<file path="config.mk">
export PLATFORM = asap7
export DESIGN_NAME = hazard_ctrl_flat
export DESIGN_NICKNAME = d
export VERILOG_FILES = /design/src/rtl/hazard_if.sv /design/src/rtl/hazard_ctrl.sv /design/src/flat_wrapper.sv
export SDC_FILE = /design/constraint.sdc
export NUM_CORES = 1
export LEC_CHECK = 0
export CAP_MARGIN = 20
export CORE_MARGIN = 1.5
export CORE_UTILIZATION = 35
export CORNER = TC
export CTS_CLUSTER_DIAMETER = 20
export CTS_CLUSTER_SIZE = 16
export DETAILED_ROUTE_END_ITERATION = 8
export DONT_BUFFER_PORTS = 1
export PLACE_DENSITY_LB_ADDON = 0.3
export SYNTH_ARGS = -nofsm -noshare
export SYNTH_HDL_FRONTEND = slang
export SYNTH_SLANG_ARGS = --single-unit
</file>
<file path="constraint.sdc">
# times in ps, capacitances in fF
create_clock -name clk -period 550 [get_ports clk]
set_clock_uncertainty 15 [all_clocks]
set_input_delay 55 -clock clk [delete_from_list [all_inputs] [get_ports clk]]
set_output_delay 55 -clock clk [all_outputs]
set_load 2 [all_outputs]
</file>
<file path="src/rtl/hazard_if.sv">
// Control bundle between the pipeline datapath and the hazard controller.
// The datapath side is the master; the controller is the slave.
interface hazard_if;
  logic [2:0]  id_rs;
  logic [2:0]  id_rt;
  logic        id_rs_valid;
  logic        id_rt_valid;
  logic        id_halt;
  logic [2:0]  ex_rd;
  logic        ex_memRead;
  logic        ex_redirect;
  logic        imem_busy;
  logic        dmem_busy;

  logic        pc_we;
  logic        pc_redirect_sel;
  logic        ifid_we;
  logic        idex_we;
  logic        exmem_we;
  logic        ifid_flush;
  logic        idex_flush;
  logic        memwb_flush;
  logic        halted;
  logic [15:0] stall_cycles;

  modport master (
    output id_rs, id_rt, id_rs_valid, id_rt_valid, id_halt,
           ex_rd, ex_memRead, ex_redirect, imem_busy, dmem_busy,
    input  pc_we, pc_redirect_sel, ifid_we, idex_we, exmem_we,
           ifid_flush, idex_flush, memwb_flush, halted, stall_cycles
  );

  modport slave (
    input  id_rs, id_rt, id_rs_valid, id_rt_valid, id_halt,
           ex_rd, ex_memRead, ex_redirect, imem_busy, dmem_busy,
    output pc_we, pc_redirect_sel, ifid_we, idex_we, exmem_we,
           ifid_flush, idex_flush, memwb_flush, halted, stall_cycles
  );
endinterface

</file>
<file path="src/rtl/hazard_ctrl.sv">
// Hazard and sequencing controller for the five-stage core: Mealy enables and
// flushes for the pipeline registers, HALT drain and a front-end stall counter.
module hazard_ctrl #(
  parameter int DRAIN_CYCLES = 3
) (
  input  logic     clk,
  input  logic     rst,
  hazard_if.slave  hz
);

  localparam int DW = (DRAIN_CYCLES < 2) ? 1 : $clog2(DRAIN_CYCLES + 1);

  typedef enum logic [1:0] {
    RUN      = 2'd0,
    IDISCARD = 2'd1,
    DRAIN    = 2'd2,
    HALTED   = 2'd3
  } state_e;

  state_e         state_q, state_d;
  logic [DW-1:0]  drain_q, drain_d;
  logic [15:0]    stall_q, stall_d;

  logic pc_we, pc_redirect_sel, ifid_we, idex_we, exmem_we;
  logic ifid_flush, idex_flush, memwb_flush;
  logic load_use;

  assign load_use = hz.ex_memRead &&
                    ((hz.id_rs_valid && (hz.id_rs == hz.ex_rd)) ||
                     (hz.id_rt_valid && (hz.id_rt == hz.ex_rd)));

  always_comb begin
    // NOTE: every output and next-state gets a default before any branch so no latch is inferred.
    state_d         = state_q;
    drain_d         = drain_q;
    pc_we           = 1'b1;
    pc_redirect_sel = 1'b0;
    ifid_we         = 1'b1;
    idex_we         = 1'b1;
    exmem_we        = 1'b1;
    ifid_flush      = 1'b0;
    idex_flush      = 1'b0;
    memwb_flush     = 1'b0;

    if (rst) begin
      pc_we       = 1'b0;
      ifid_we     = 1'b0;
      idex_we     = 1'b0;
      exmem_we    = 1'b0;
      ifid_flush  = 1'b1;
      idex_flush  = 1'b1;
      memwb_flush = 1'b1;
      state_d     = RUN;
      drain_d     = '0;
    end else begin
      unique case (state_q)
        RUN, IDISCARD: begin
          if (hz.dmem_busy) begin
            // Whole front and middle freeze; the bubble goes into MEM/WB.
            pc_we       = 1'b0;
            ifid_we     = 1'b0;
            idex_we     = 1'b0;
            exmem_we    = 1'b0;
            memwb_flush = 1'b1;
          end else if (hz.ex_redirect) begin
            pc_redirect_sel = 1'b1;
            ifid_flush      = 1'b1;
            idex_flush      = 1'b1;
            state_d         = hz.imem_busy ? IDISCARD : RUN;
          end else if (load_use) begin
            pc_we      = 1'b0;
            ifid_we    = 1'b0;
            idex_flush = 1'b1;
          end else if (hz.imem_busy) begin
            pc_we      = 1'b0;
            ifid_flush = 1'b1;
          end else if (state_q == IDISCARD) begin
            // Word just returned belongs to the squashed address; refetch the target.
            pc_we      = 1'b0;
            ifid_flush = 1'b1;
            state_d    = RUN;
          end else if (hz.id_halt) begin
            pc_we      = 1'b0;
            ifid_flush = 1'b1;
            state_d    = DRAIN;
            drain_d    = DW'(DRAIN_CYCLES);
          end
        end
        DRAIN: begin
          if (hz.dmem_busy) begin
            pc_we       = 1'b0;
            ifid_we     = 1'b0;
            idex_we     = 1'b0;
            exmem_we    = 1'b0;
            memwb_flush = 1'b1;
          end else begin
            pc_we      = 1'b0;
            ifid_flush = 1'b1;
            drain_d    = drain_q - DW'(1);
            if (drain_q <= DW'(1)) state_d = HALTED;
          end
        end
        HALTED: begin
          pc_we    = 1'b0;
          ifid_we  = 1'b0;
          idex_we  = 1'b0;
          exmem_we = 1'b0;
        end
        default: state_d = RUN;
      endcase
    end

    stall_d = stall_q;
    if ((state_q != HALTED) && !pc_we && (stall_q != 16'hFFFF))
      stall_d = stall_q + 16'd1;
  end

  always_ff @(posedge clk) begin
    // NOTE: sequential state uses non-blocking assignments so all registers update together.
    if (rst) begin
      state_q <= RUN;
      drain_q <= '0;
      stall_q <= '0;
    end else begin
      state_q <= state_d;
      drain_q <= drain_d;
      stall_q <= stall_d;
    end
  end

  assign hz.pc_we           = pc_we;
  assign hz.pc_redirect_sel = pc_redirect_sel;
  assign hz.ifid_we         = ifid_we;
  assign hz.idex_we         = idex_we;
  assign hz.exmem_we        = exmem_we;
  assign hz.ifid_flush      = ifid_flush;
  assign hz.idex_flush      = idex_flush;
  assign hz.memwb_flush     = memwb_flush;
  assign hz.halted          = (state_q == HALTED) && !rst;
  assign hz.stall_cycles    = stall_q;

endmodule

</file>
<file path="src/flat_wrapper.sv">
// flat-port wrapper written by rule: the top's interface ports become plain ports
module hazard_ctrl_flat 
#(
  parameter int DRAIN_CYCLES = 3
)
  (clk, rst, hz_id_rs, hz_id_rt, hz_id_rs_valid, hz_id_rt_valid, hz_id_halt, hz_ex_rd, hz_ex_memRead, hz_ex_redirect, hz_imem_busy, hz_dmem_busy, hz_pc_we, hz_pc_redirect_sel, hz_ifid_we, hz_idex_we, hz_exmem_we, hz_ifid_flush, hz_idex_flush, hz_memwb_flush, hz_halted, hz_stall_cycles);
  hazard_if hz_i ();
  input  logic clk;
  input  logic rst;
  input wire logic [$bits(hz_i.id_rs)-1:0] hz_id_rs;
  input wire logic [$bits(hz_i.id_rt)-1:0] hz_id_rt;
  input wire logic [$bits(hz_i.id_rs_valid)-1:0] hz_id_rs_valid;
  input wire logic [$bits(hz_i.id_rt_valid)-1:0] hz_id_rt_valid;
  input wire logic [$bits(hz_i.id_halt)-1:0] hz_id_halt;
  input wire logic [$bits(hz_i.ex_rd)-1:0] hz_ex_rd;
  input wire logic [$bits(hz_i.ex_memRead)-1:0] hz_ex_memRead;
  input wire logic [$bits(hz_i.ex_redirect)-1:0] hz_ex_redirect;
  input wire logic [$bits(hz_i.imem_busy)-1:0] hz_imem_busy;
  input wire logic [$bits(hz_i.dmem_busy)-1:0] hz_dmem_busy;
  output wire logic [$bits(hz_i.pc_we)-1:0] hz_pc_we;
  output wire logic [$bits(hz_i.pc_redirect_sel)-1:0] hz_pc_redirect_sel;
  output wire logic [$bits(hz_i.ifid_we)-1:0] hz_ifid_we;
  output wire logic [$bits(hz_i.idex_we)-1:0] hz_idex_we;
  output wire logic [$bits(hz_i.exmem_we)-1:0] hz_exmem_we;
  output wire logic [$bits(hz_i.ifid_flush)-1:0] hz_ifid_flush;
  output wire logic [$bits(hz_i.idex_flush)-1:0] hz_idex_flush;
  output wire logic [$bits(hz_i.memwb_flush)-1:0] hz_memwb_flush;
  output wire logic [$bits(hz_i.halted)-1:0] hz_halted;
  output wire logic [$bits(hz_i.stall_cycles)-1:0] hz_stall_cycles;
  assign hz_i.id_rs = hz_id_rs;
  assign hz_i.id_rt = hz_id_rt;
  assign hz_i.id_rs_valid = hz_id_rs_valid;
  assign hz_i.id_rt_valid = hz_id_rt_valid;
  assign hz_i.id_halt = hz_id_halt;
  assign hz_i.ex_rd = hz_ex_rd;
  assign hz_i.ex_memRead = hz_ex_memRead;
  assign hz_i.ex_redirect = hz_ex_redirect;
  assign hz_i.imem_busy = hz_imem_busy;
  assign hz_i.dmem_busy = hz_dmem_busy;
  assign hz_pc_we = hz_i.pc_we;
  assign hz_pc_redirect_sel = hz_i.pc_redirect_sel;
  assign hz_ifid_we = hz_i.ifid_we;
  assign hz_idex_we = hz_i.idex_we;
  assign hz_exmem_we = hz_i.exmem_we;
  assign hz_ifid_flush = hz_i.ifid_flush;
  assign hz_idex_flush = hz_i.idex_flush;
  assign hz_memwb_flush = hz_i.memwb_flush;
  assign hz_halted = hz_i.halted;
  assign hz_stall_cycles = hz_i.stall_cycles;
  hazard_ctrl #(.DRAIN_CYCLES(DRAIN_CYCLES)) u_core (.clk(clk), .rst(rst), .hz(hz_i));
endmodule
</file>
---- Word level (Yosys, flattened, before mapping) ----
Cells that the tools add are included.
operators by class
  equality and inequality tests ........... 18
  reduce and logical (&&, ||, !) cells .... 16
  add/subtract/negate cells ............... 2
  mux-type cells .......................... 54
  $lt $le $gt $ge ......................... 1
operators with widths
  cell                                                                     number
  1-bit 2-to-1 mux                                                         33
  2-bit 2-to-1 mux                                                         15
  16-bit by 1-bit adder with 16-bit output, second input constant          1
  16-bit inequality test, second input constant                            1
  2-bit inequality test, second input constant                             8
  2-bit case mux with 2 select lines                                       2
  8-bit AND reduction                                                      1
  7-bit AND reduction                                                      1
  3-bit equality test                                                      2
  1-bit logical AND                                                        6
  3-bit inequality test, second input constant                             2
  1-bit case mux with 2 select lines                                       3
  2-bit equality test, second input constant                               2
  4-bit by 3-bit inequality test with 1-bit output, second input constant  1
  2-bit OR reduction                                                       2
  1-bit case mux with 3 select lines                                       1
  3-bit OR reduction                                                       1
  2-bit by 1-bit equality test with 1-bit output, second input constant    1
  2-bit by 1-bit <= comparator with 1-bit output, second input constant    1
  1-bit zero test                                                          2
  2-bit zero test                                                          1
  2-bit by 1-bit inequality test with 1-bit output, second input constant  1
  2-bit nonzero test                                                       1
  2-bit by 1-bit subtractor with 2-bit output, second input constant       1
  1-bit logical OR                                                         1
storage, ports and cells
  word-level logic and storage cells ...... 94
  flip-flop bits (word level) ............. 20
  output and inout bits ................... 25
  bits of input ports ..................... 18

---- Logic depth before layout (Yosys ltp) ----
Gate-level depths: netlist of run 1.
  word-level depth ........................ 12
  gate-level depth with buffers ........... 10

---- Least setup slack after synthesis of run 1 ----
Ideal clock, no wire load.
  path type ............................... register -> register
  start point ............................. reg u_core.stall_q[1], in the netlist u_core.hz.stall_cycles[1]
  end point ............................... reg u_core.stall_q[5], in the netlist u_core.hz.stall_cycles[5]
  library setup time ...................... 20.2 ps
  required time ........................... 514.8 ps
  setup slack ............................. 196.7 ps
  period minus slack after synthesis ...... 353.3 ps
  arrival ................................. 318.2 ps
  stages on the path, launching flop included .. 9
  cells stage by stage .................... DFFHQNx1 OR5x1 OR4x1 OR4x1 OA211x2 BUFx6f BUFx12f NAND2x1 AND3x2
between the ends
  longest elaborated chain between the ends .. 2
  elaborated cells between the ends (all ways) .. 3
ends and longest elaborated chain
  element                                                                                           RTL line            text
  start, declared                                                                                   hazard_ctrl.sv:22   logic [15:0] stall_q, stall_d;
  start signal, assigned                                                                            hazard_ctrl.sv:127  stall_q <= stall_d;
  parallel branches: the longest is 2 deep, another holds 16-bit by 1-bit adder with 16-bit output  -
Several ways; the timed one is not identified.
A chain may end at the register's enable or synchronous reset.

---- Worst setup path after layout of run 1 ----
Same ends and word-level chain as after synthesis.

==> results of run 1 <==
-- cells by family after synthesis --
| kind of cell | after synthesis | synth area share (%) |
|---|---|---|
| AND/OR/NAND/NOR | 72 | 34.4 |
| XOR/XNOR | 6 | 4.93 |
| AO/OA/AOI/OAI | 35 | 20.1 |
| flip-flops | 20 | 29.9 |
| buffers and inverters | 32 | 10.7 |
-- metrics by stage --
stage	hold WS, ps	cell area, sq um
2_1_floorplan	40.1	19.5
3_3_place_gp	36.6	20.1
3_5_place_dp	37.1	20.1
4_1_cts	3.89	20.4
5_1_grt	1.65	20.4
6_report	5.44	20.4
-- how the worst min path moves through the flow --
| stage | to | slack (ps) |
|---|---|---|
| after floorplan | u_core.hz.stall_cycles[15]$_SDFFE_PP0P_ | 40 |
| after global placement | u_core.hz.stall_cycles[15]$_SDFFE_PP0P_ | 37 |
| after detailed placement | u_core.hz.stall_cycles[15]$_SDFFE_PP0P_ | 37 |
| after CTS | u_core.hz.stall_cycles[15]$_SDFFE_PP0P_ | 4 |
| after global routing | u_core.hz.stall_cycles[15]$_SDFFE_PP0P_ | 2 |
| final | u_core.hz.stall_cycles[15]$_SDFFE_PP0P_ | 5 |
-- cell usage in the layout, fill, tap and decap left out, types with 7 or more instances in the layout --
cell / count
AO21x1: 12
AND3x1: 8
AND2x2: 7
OA21x2: 8
NAND2x1: 12
INVx1: 24
NOR2x1: 12
AND3x2: 10
DFFHQNx1: 20
-- timing repair --
item                      4_1_cts  5_1_grt
setup buffers                   0        0
hold buffers                    1        0
hold endpoints to repair        4        0
-- metal layers --
layer,global-route usage (%),up-vias
M6,0,0
M4,3.43,19
M1,-,550
M7,0,-
M3,8.41,96
M5,1.32,0
M2,7.98,686
-- layout make-up --
| type | instances | area [sq um] |
|---|---|---|
| sequential | 20 | 5.83 |
| timing repair buffer | 1 | 0.0729 |
| tap | 54 | 1.57 |
| clock inverter | 1 | 0.0729 |
| multi-input combinational | 113 | 11.6 |
| fill | 276 | 33.9 |
| clock buffer | 3 | 0.219 |
| inverter | 24 | 1.05 |
-- power breakdown --
group          switching (mW)  internal [mW]
registers             0.00158         0.0444
logic                 0.00793        0.00671
clock network          0.0146        0.00644
-- sequential cells by signal, summed over array words and instances (netlist names) --
register	flops
u_core.drain_q	2
u_core.hz.stall_cycles	16
u_core.state_q	2
==> reports/metrics.cfg, run 1 <==
[synth]
synth_top_area_share_pct=29.9
async_reset_ff_share_pct=0
yosys.area.top_type=DFFHQNx1
netlist_area_sq_um=19.5
yosys_warnings=1
synth_flop_cell=DFFHQNx1
synth_area_leaders=DFFHQNx1 30%, AO21x1 5.4%, INVx1 5.4%
synthCells=165
synth_nets=183
synth.distinct_cells=24
ys_ff_latch=20
avgSynthCellArea_sq_um=0.118
yosysSeqAreaShare_pct=29.9
synth_commonest_cells=24 x INVx1, 20 x DFFHQNx1, 12 x AO21x1, 12 x NAND2x1, 12 x NOR2x1
post-synth-top-count-cell=INVx1

[outcome]
status=completed

[critical_path]
start_kind=register
cp-end-kind=register
crit_type=register to register
path_cells=OR5x1, OR4x1, OR4x1, OA211x2, NAND2x1, AND3x2
cp_common_cell=OR4x1
r2r_setup_slack_ps=158
cp.required_ps=572
cp.depth=6
r2r-end=u_core.hz.stall_cycles[5]$_SDFFE_PP0P_
cp_max_fo=27
cp.arrival_ps=414
cp_top_family=simple AND/OR/NAND/NOR gates
reg2reg_from=u_core.hz.stall_cycles[1]$_SDFFE_PP0P_
r2r_cells=6
slowest_stage=OA211x2
crit_path_end=u_core.hz.stall_cycles[5]$_SDFFE_PP0P_
critical_path_buf_inv_count=0
slowest_delay_ps=78
startpoint=u_core.hz.stall_cycles[1]$_SDFFE_PP0P_

[clocking]
path_clk_slew_ps=40
clock_sinks=20
cts_root_buf=BUFx2
clk_latency_ps=49
ctsLongestPathBuffers=2
htree_levels=1
cts_tree=built
cts_made_buffers=3
cts_resized=0

[route]
highest_layer=M5
route.vias.total=1351
dr.pass1.iters=4
wl_per_cell_um=1.79
drtIter0Drc=33
totalWireLength_um=387
via_per_inst=6.25
antenna_left=0
dr_wl_m4_um=59
drc=0
wl_m3_um=174
m2_length_um=136

[cells_and_area]
syn2layout_area_growth_pct=4.63
final_net_count=181
final_cell_count_no_fill=216
final_layout_size_suffix_gt1_share_pct=31.5
final_util_pct=37.6
antennaDiodeCount=0

[pwr]
p_leak_nw=17.3
fin_total_pwr_uw=81.7
vdd_ir_drop_max_mv=1.02
power.density_nw_per_um2=4000

[timing]
setup_tns_ps=0
fmax_mhz=2550
grt_setup_unrepaired=no
period_minus_slack_ps=392
period_share_pct=71.3
final-hold-violation-count=0
layout_setup_ws_ps=158
worst_slew_pin_slew_ps=129
slew_viol_final=0
setup_viol=0
slew_headroom_pct=59.8

[global_routing]
grt_max_degree=28
grt_usage_pct=4.31
grt_pass1_vias=1295
grt_overflow_total=0
grt_pass1_wl_um=613

[flow_run]
cap_violations=0

[worst_hold_path]
hold_depth=2
min-delay-start=rst
hp-class=primary input to register

[floorplan]
coreArea_sq_um=54.3
die_area_sq_um=110
initial_core_util_pct=36.0
fp.dieW_um=10.5
io_pins=43
rows=27
fp.dieH_um=10.5

[placed_design]
placedCellCount=211
gp_congestion=0.528
place_ws_ps=159
place_hpwl_um=309
io_buffers=0

No activity file was read; power rests on OpenSTA's default activity.
==> run 2, diff against run 1 <==
clock period = 400 ps   (was 550 ps; I/O delays follow)
==> run 2 against run 1 <==
Effect of this change: sequential power increased by 37%; worst setup slack got worse by 140 ps; via count increased by 2.4%; clock-buffer cell count increased by 1; total power grew 41%; final cell count increased by 3.2%; worst hold slack improved by 4.5 ps; first-iteration DRC count fell by 61%; flip-flop and latch count is the same; highest routed layer unchanged.
==> reports/metrics.cfg, run 2 (synthesized netlist as in run 1, its figures left out) <==
[outcome]
status=completed  ; unchanged

[clocking]
clk_latency_ps=47  ; was 49 ps
cts_setup_buffers=0  ; unchanged
clock_sinks=20  ; unchanged
cts_root_buf=BUFx2  ; unchanged
cts_tree=built  ; unchanged
path_clk_slew_ps=37  ; was 40 ps
cts_hold_buffers=6  ; was 1
ctsLongestPathBuffers=2  ; unchanged
cts_made_buffers=3  ; unchanged
cts_resized=0  ; unchanged
htree_levels=1  ; unchanged

[floorplan]
fp.dieH_um=10.5  ; unchanged
io_pins=43  ; unchanged
coreArea_sq_um=54.3  ; unchanged
rows=27  ; unchanged
die_area_sq_um=110  ; unchanged
fp.dieW_um=10.5  ; unchanged
initial_core_util_pct=36.0  ; unchanged

[pwr]
swShare_pct=27.7  ; was 29.5%
p_leak_nw=18.3  ; was 17.3 nW
p_seq_share_pct=54.7  ; was 56.3%
combPwrFrac_pct=18.4  ; was 17.9%
vdd_ir_drop_max_mv=1.43  ; was 1.02 mV
p_int_uw=83.3  ; was 57.6 uW
switchingPower_uw=31.9  ; was 24.1 uW
clockPowerShare_pct=27.0  ; was 25.7%
power.density_nw_per_um2=5480  ; was 4000 nW/um^2

[cells_and_area]
final_cell_count_no_fill=223  ; was 216
fillers=264  ; was 276
largest_reg_flops=16  ; unchanged
final_layout_size_suffix_gt1_share_pct=34.3  ; was 31.5%
layout_common_cells=24 x INVx1, 20 x DFFHQNx1, 12 x NOR2x1, 12 x AO21x1, 12 x NAND2x1  ; unchanged
final_net_count=188  ; was 181
syn2layout_area_growth_pct=7.61  ; was 4.63%
antennaDiodeCount=0  ; unchanged
final_util_pct=38.7  ; was 37.6%
layout_commonest_cell=INVx1  ; unchanged

[critical_path]
cp.required_ps=423  ; was 572 ps
slowest_stage=OA211x2  ; unchanged
cp.arrival_ps=409  ; was 414 ps
start_kind=register  ; unchanged
startpoint=u_core.hz.stall_cycles[1]$_SDFFE_PP0P_  ; unchanged
reg2reg_from=u_core.hz.stall_cycles[1]$_SDFFE_PP0P_  ; unchanged
cp_max_fo=27  ; unchanged
path_cells=OR5x1, OR4x1, OR4x1, OA211x2, NAND2x1, AND3x2  ; unchanged
critical_path_buf_inv_count=0  ; unchanged
cp-end-kind=register  ; unchanged
crit_type=register to register  ; unchanged
cp_top_family=simple AND/OR/NAND/NOR gates  ; unchanged
cp_common_cell=OR4x1  ; unchanged
slowest_delay_ps=80  ; was 78 ps

[timing]
grt_setup_unrepaired=no  ; unchanged
setup_tns_ps=0  ; unchanged
slew_headroom_pct=61.4  ; was 59.8%
whs_ps=9.92  ; was 5.44 ps
fmax_mhz=2590  ; was 2550 MHz
period_minus_slack_ps=387  ; was 392 ps
final-hold-violation-count=0  ; unchanged
layout_setup_ws_ps=13.5  ; was 158 ps
setup_viol=0  ; unchanged
worst_slew_pin_slew_ps=123  ; was 129 ps
period_share_pct=96.6  ; was 71.3%
slew_viol_final=0  ; unchanged

[global_routing]
grt_pass1_wl_um=632  ; was 613 um
grt_max_degree=28  ; unchanged
grt_overflow_total=0  ; unchanged
grt_usage_pct=4.41  ; was 4.31%
grt_pass1_vias=1344  ; was 1295

[route]
dr.pass1.iters=2  ; was 4
antenna_left=0  ; unchanged
route.vias.total=1384  ; was 1351
totalWireLength_um=385  ; was 387 um
via_per_inst=6.21  ; was 6.25
drtIter0Drc=13  ; was 33
drc=0  ; unchanged
wl_per_cell_um=1.73  ; was 1.79 um

[flow_run]
cap_violations=0  ; unchanged

[worst_hold_path]
min-delay-start=hz_dmem_busy  ; was rst
hp-class=primary input to register  ; unchanged

[placed_design]
io_buffers=0  ; unchanged
place_ws_ps=11.6  ; was 159 ps
placedCellCount=213  ; was 211
gp_congestion=0.540  ; was 0.528
place_hpwl_um=309  ; about the same

## run 2: layout make-up
cell class	count	area (sq um)	area share, %
multi-input cells	113	11.6	55.3
flip-flops and latches	20	5.83	27.7
well taps	54	1.57	7.49
inverters	24	1.05	4.99
repair buffers	8	0.612	2.91
clock buffers	4	0.335	1.60
## run 2: per-layer routing
| layer | vias up | track usage (%) | wire (um) |
|---|---|---|---|
| M7 | - | 0 | 0 |
| M6 | 0 | 0 | 0 |
| M5 | 0 | 1.89 | 18 |
| M4 | 21 | 2.67 | 49 |
| M3 | 78 | 8.47 | 175 |
| M2 | 721 | 8.57 | 141 |
| M1 | 564 | - | - |
## run 2: power groups by stage
stage                     sequential, mW  combinational (mW)  clock [mW]
after global routing              0.0631              0.0223      0.0336
after CTS                         0.0630              0.0214      0.0315
final                             0.0630              0.0212      0.0311
after detailed placement          0.0656              0.0202           0
after floorplan                   0.0654              0.0225           0
after global placement            0.0656              0.0200           0
## run 2: worst min-delay path, cell delays in order
cell and delay, ps:
INVx1 6, NAND2x1 14, OR4x1 17, AOI221x1 13
## run 2: path summary, 6_finish.rpt
| check | slack, ps | depth (start not counted) | endpoint |
|---|---|---|---|
| setup / recovery | 13 | 6 | u_core.hz.stall_cycles[6]$_SDFFE_PP0P_ |
| hold / removal | 10 | 4 | u_core.state_q[0]$_SDFFE_PP0P_ |
| hold reg to reg | 56 | 2 | u_core.drain_q[1]$_SDFFE_PP0P_ |
| setup reg to reg | 13 | 6 | u_core.hz.stall_cycles[6]$_SDFFE_PP0P_ |
## run 2: per-stage QoR
| stage | power [mW] | instance area [sq um] |
|---|---|---|
| final | 0.115 | 21.0 |
| after global routing | 0.119 | 21.0 |
| after CTS | 0.116 | 21.0 |
| after detailed placement | 0.0858 | 20.3 |
| after global placement | 0.0856 | 20.3 |
| after floorplan | 0.0879 | 19.5 |
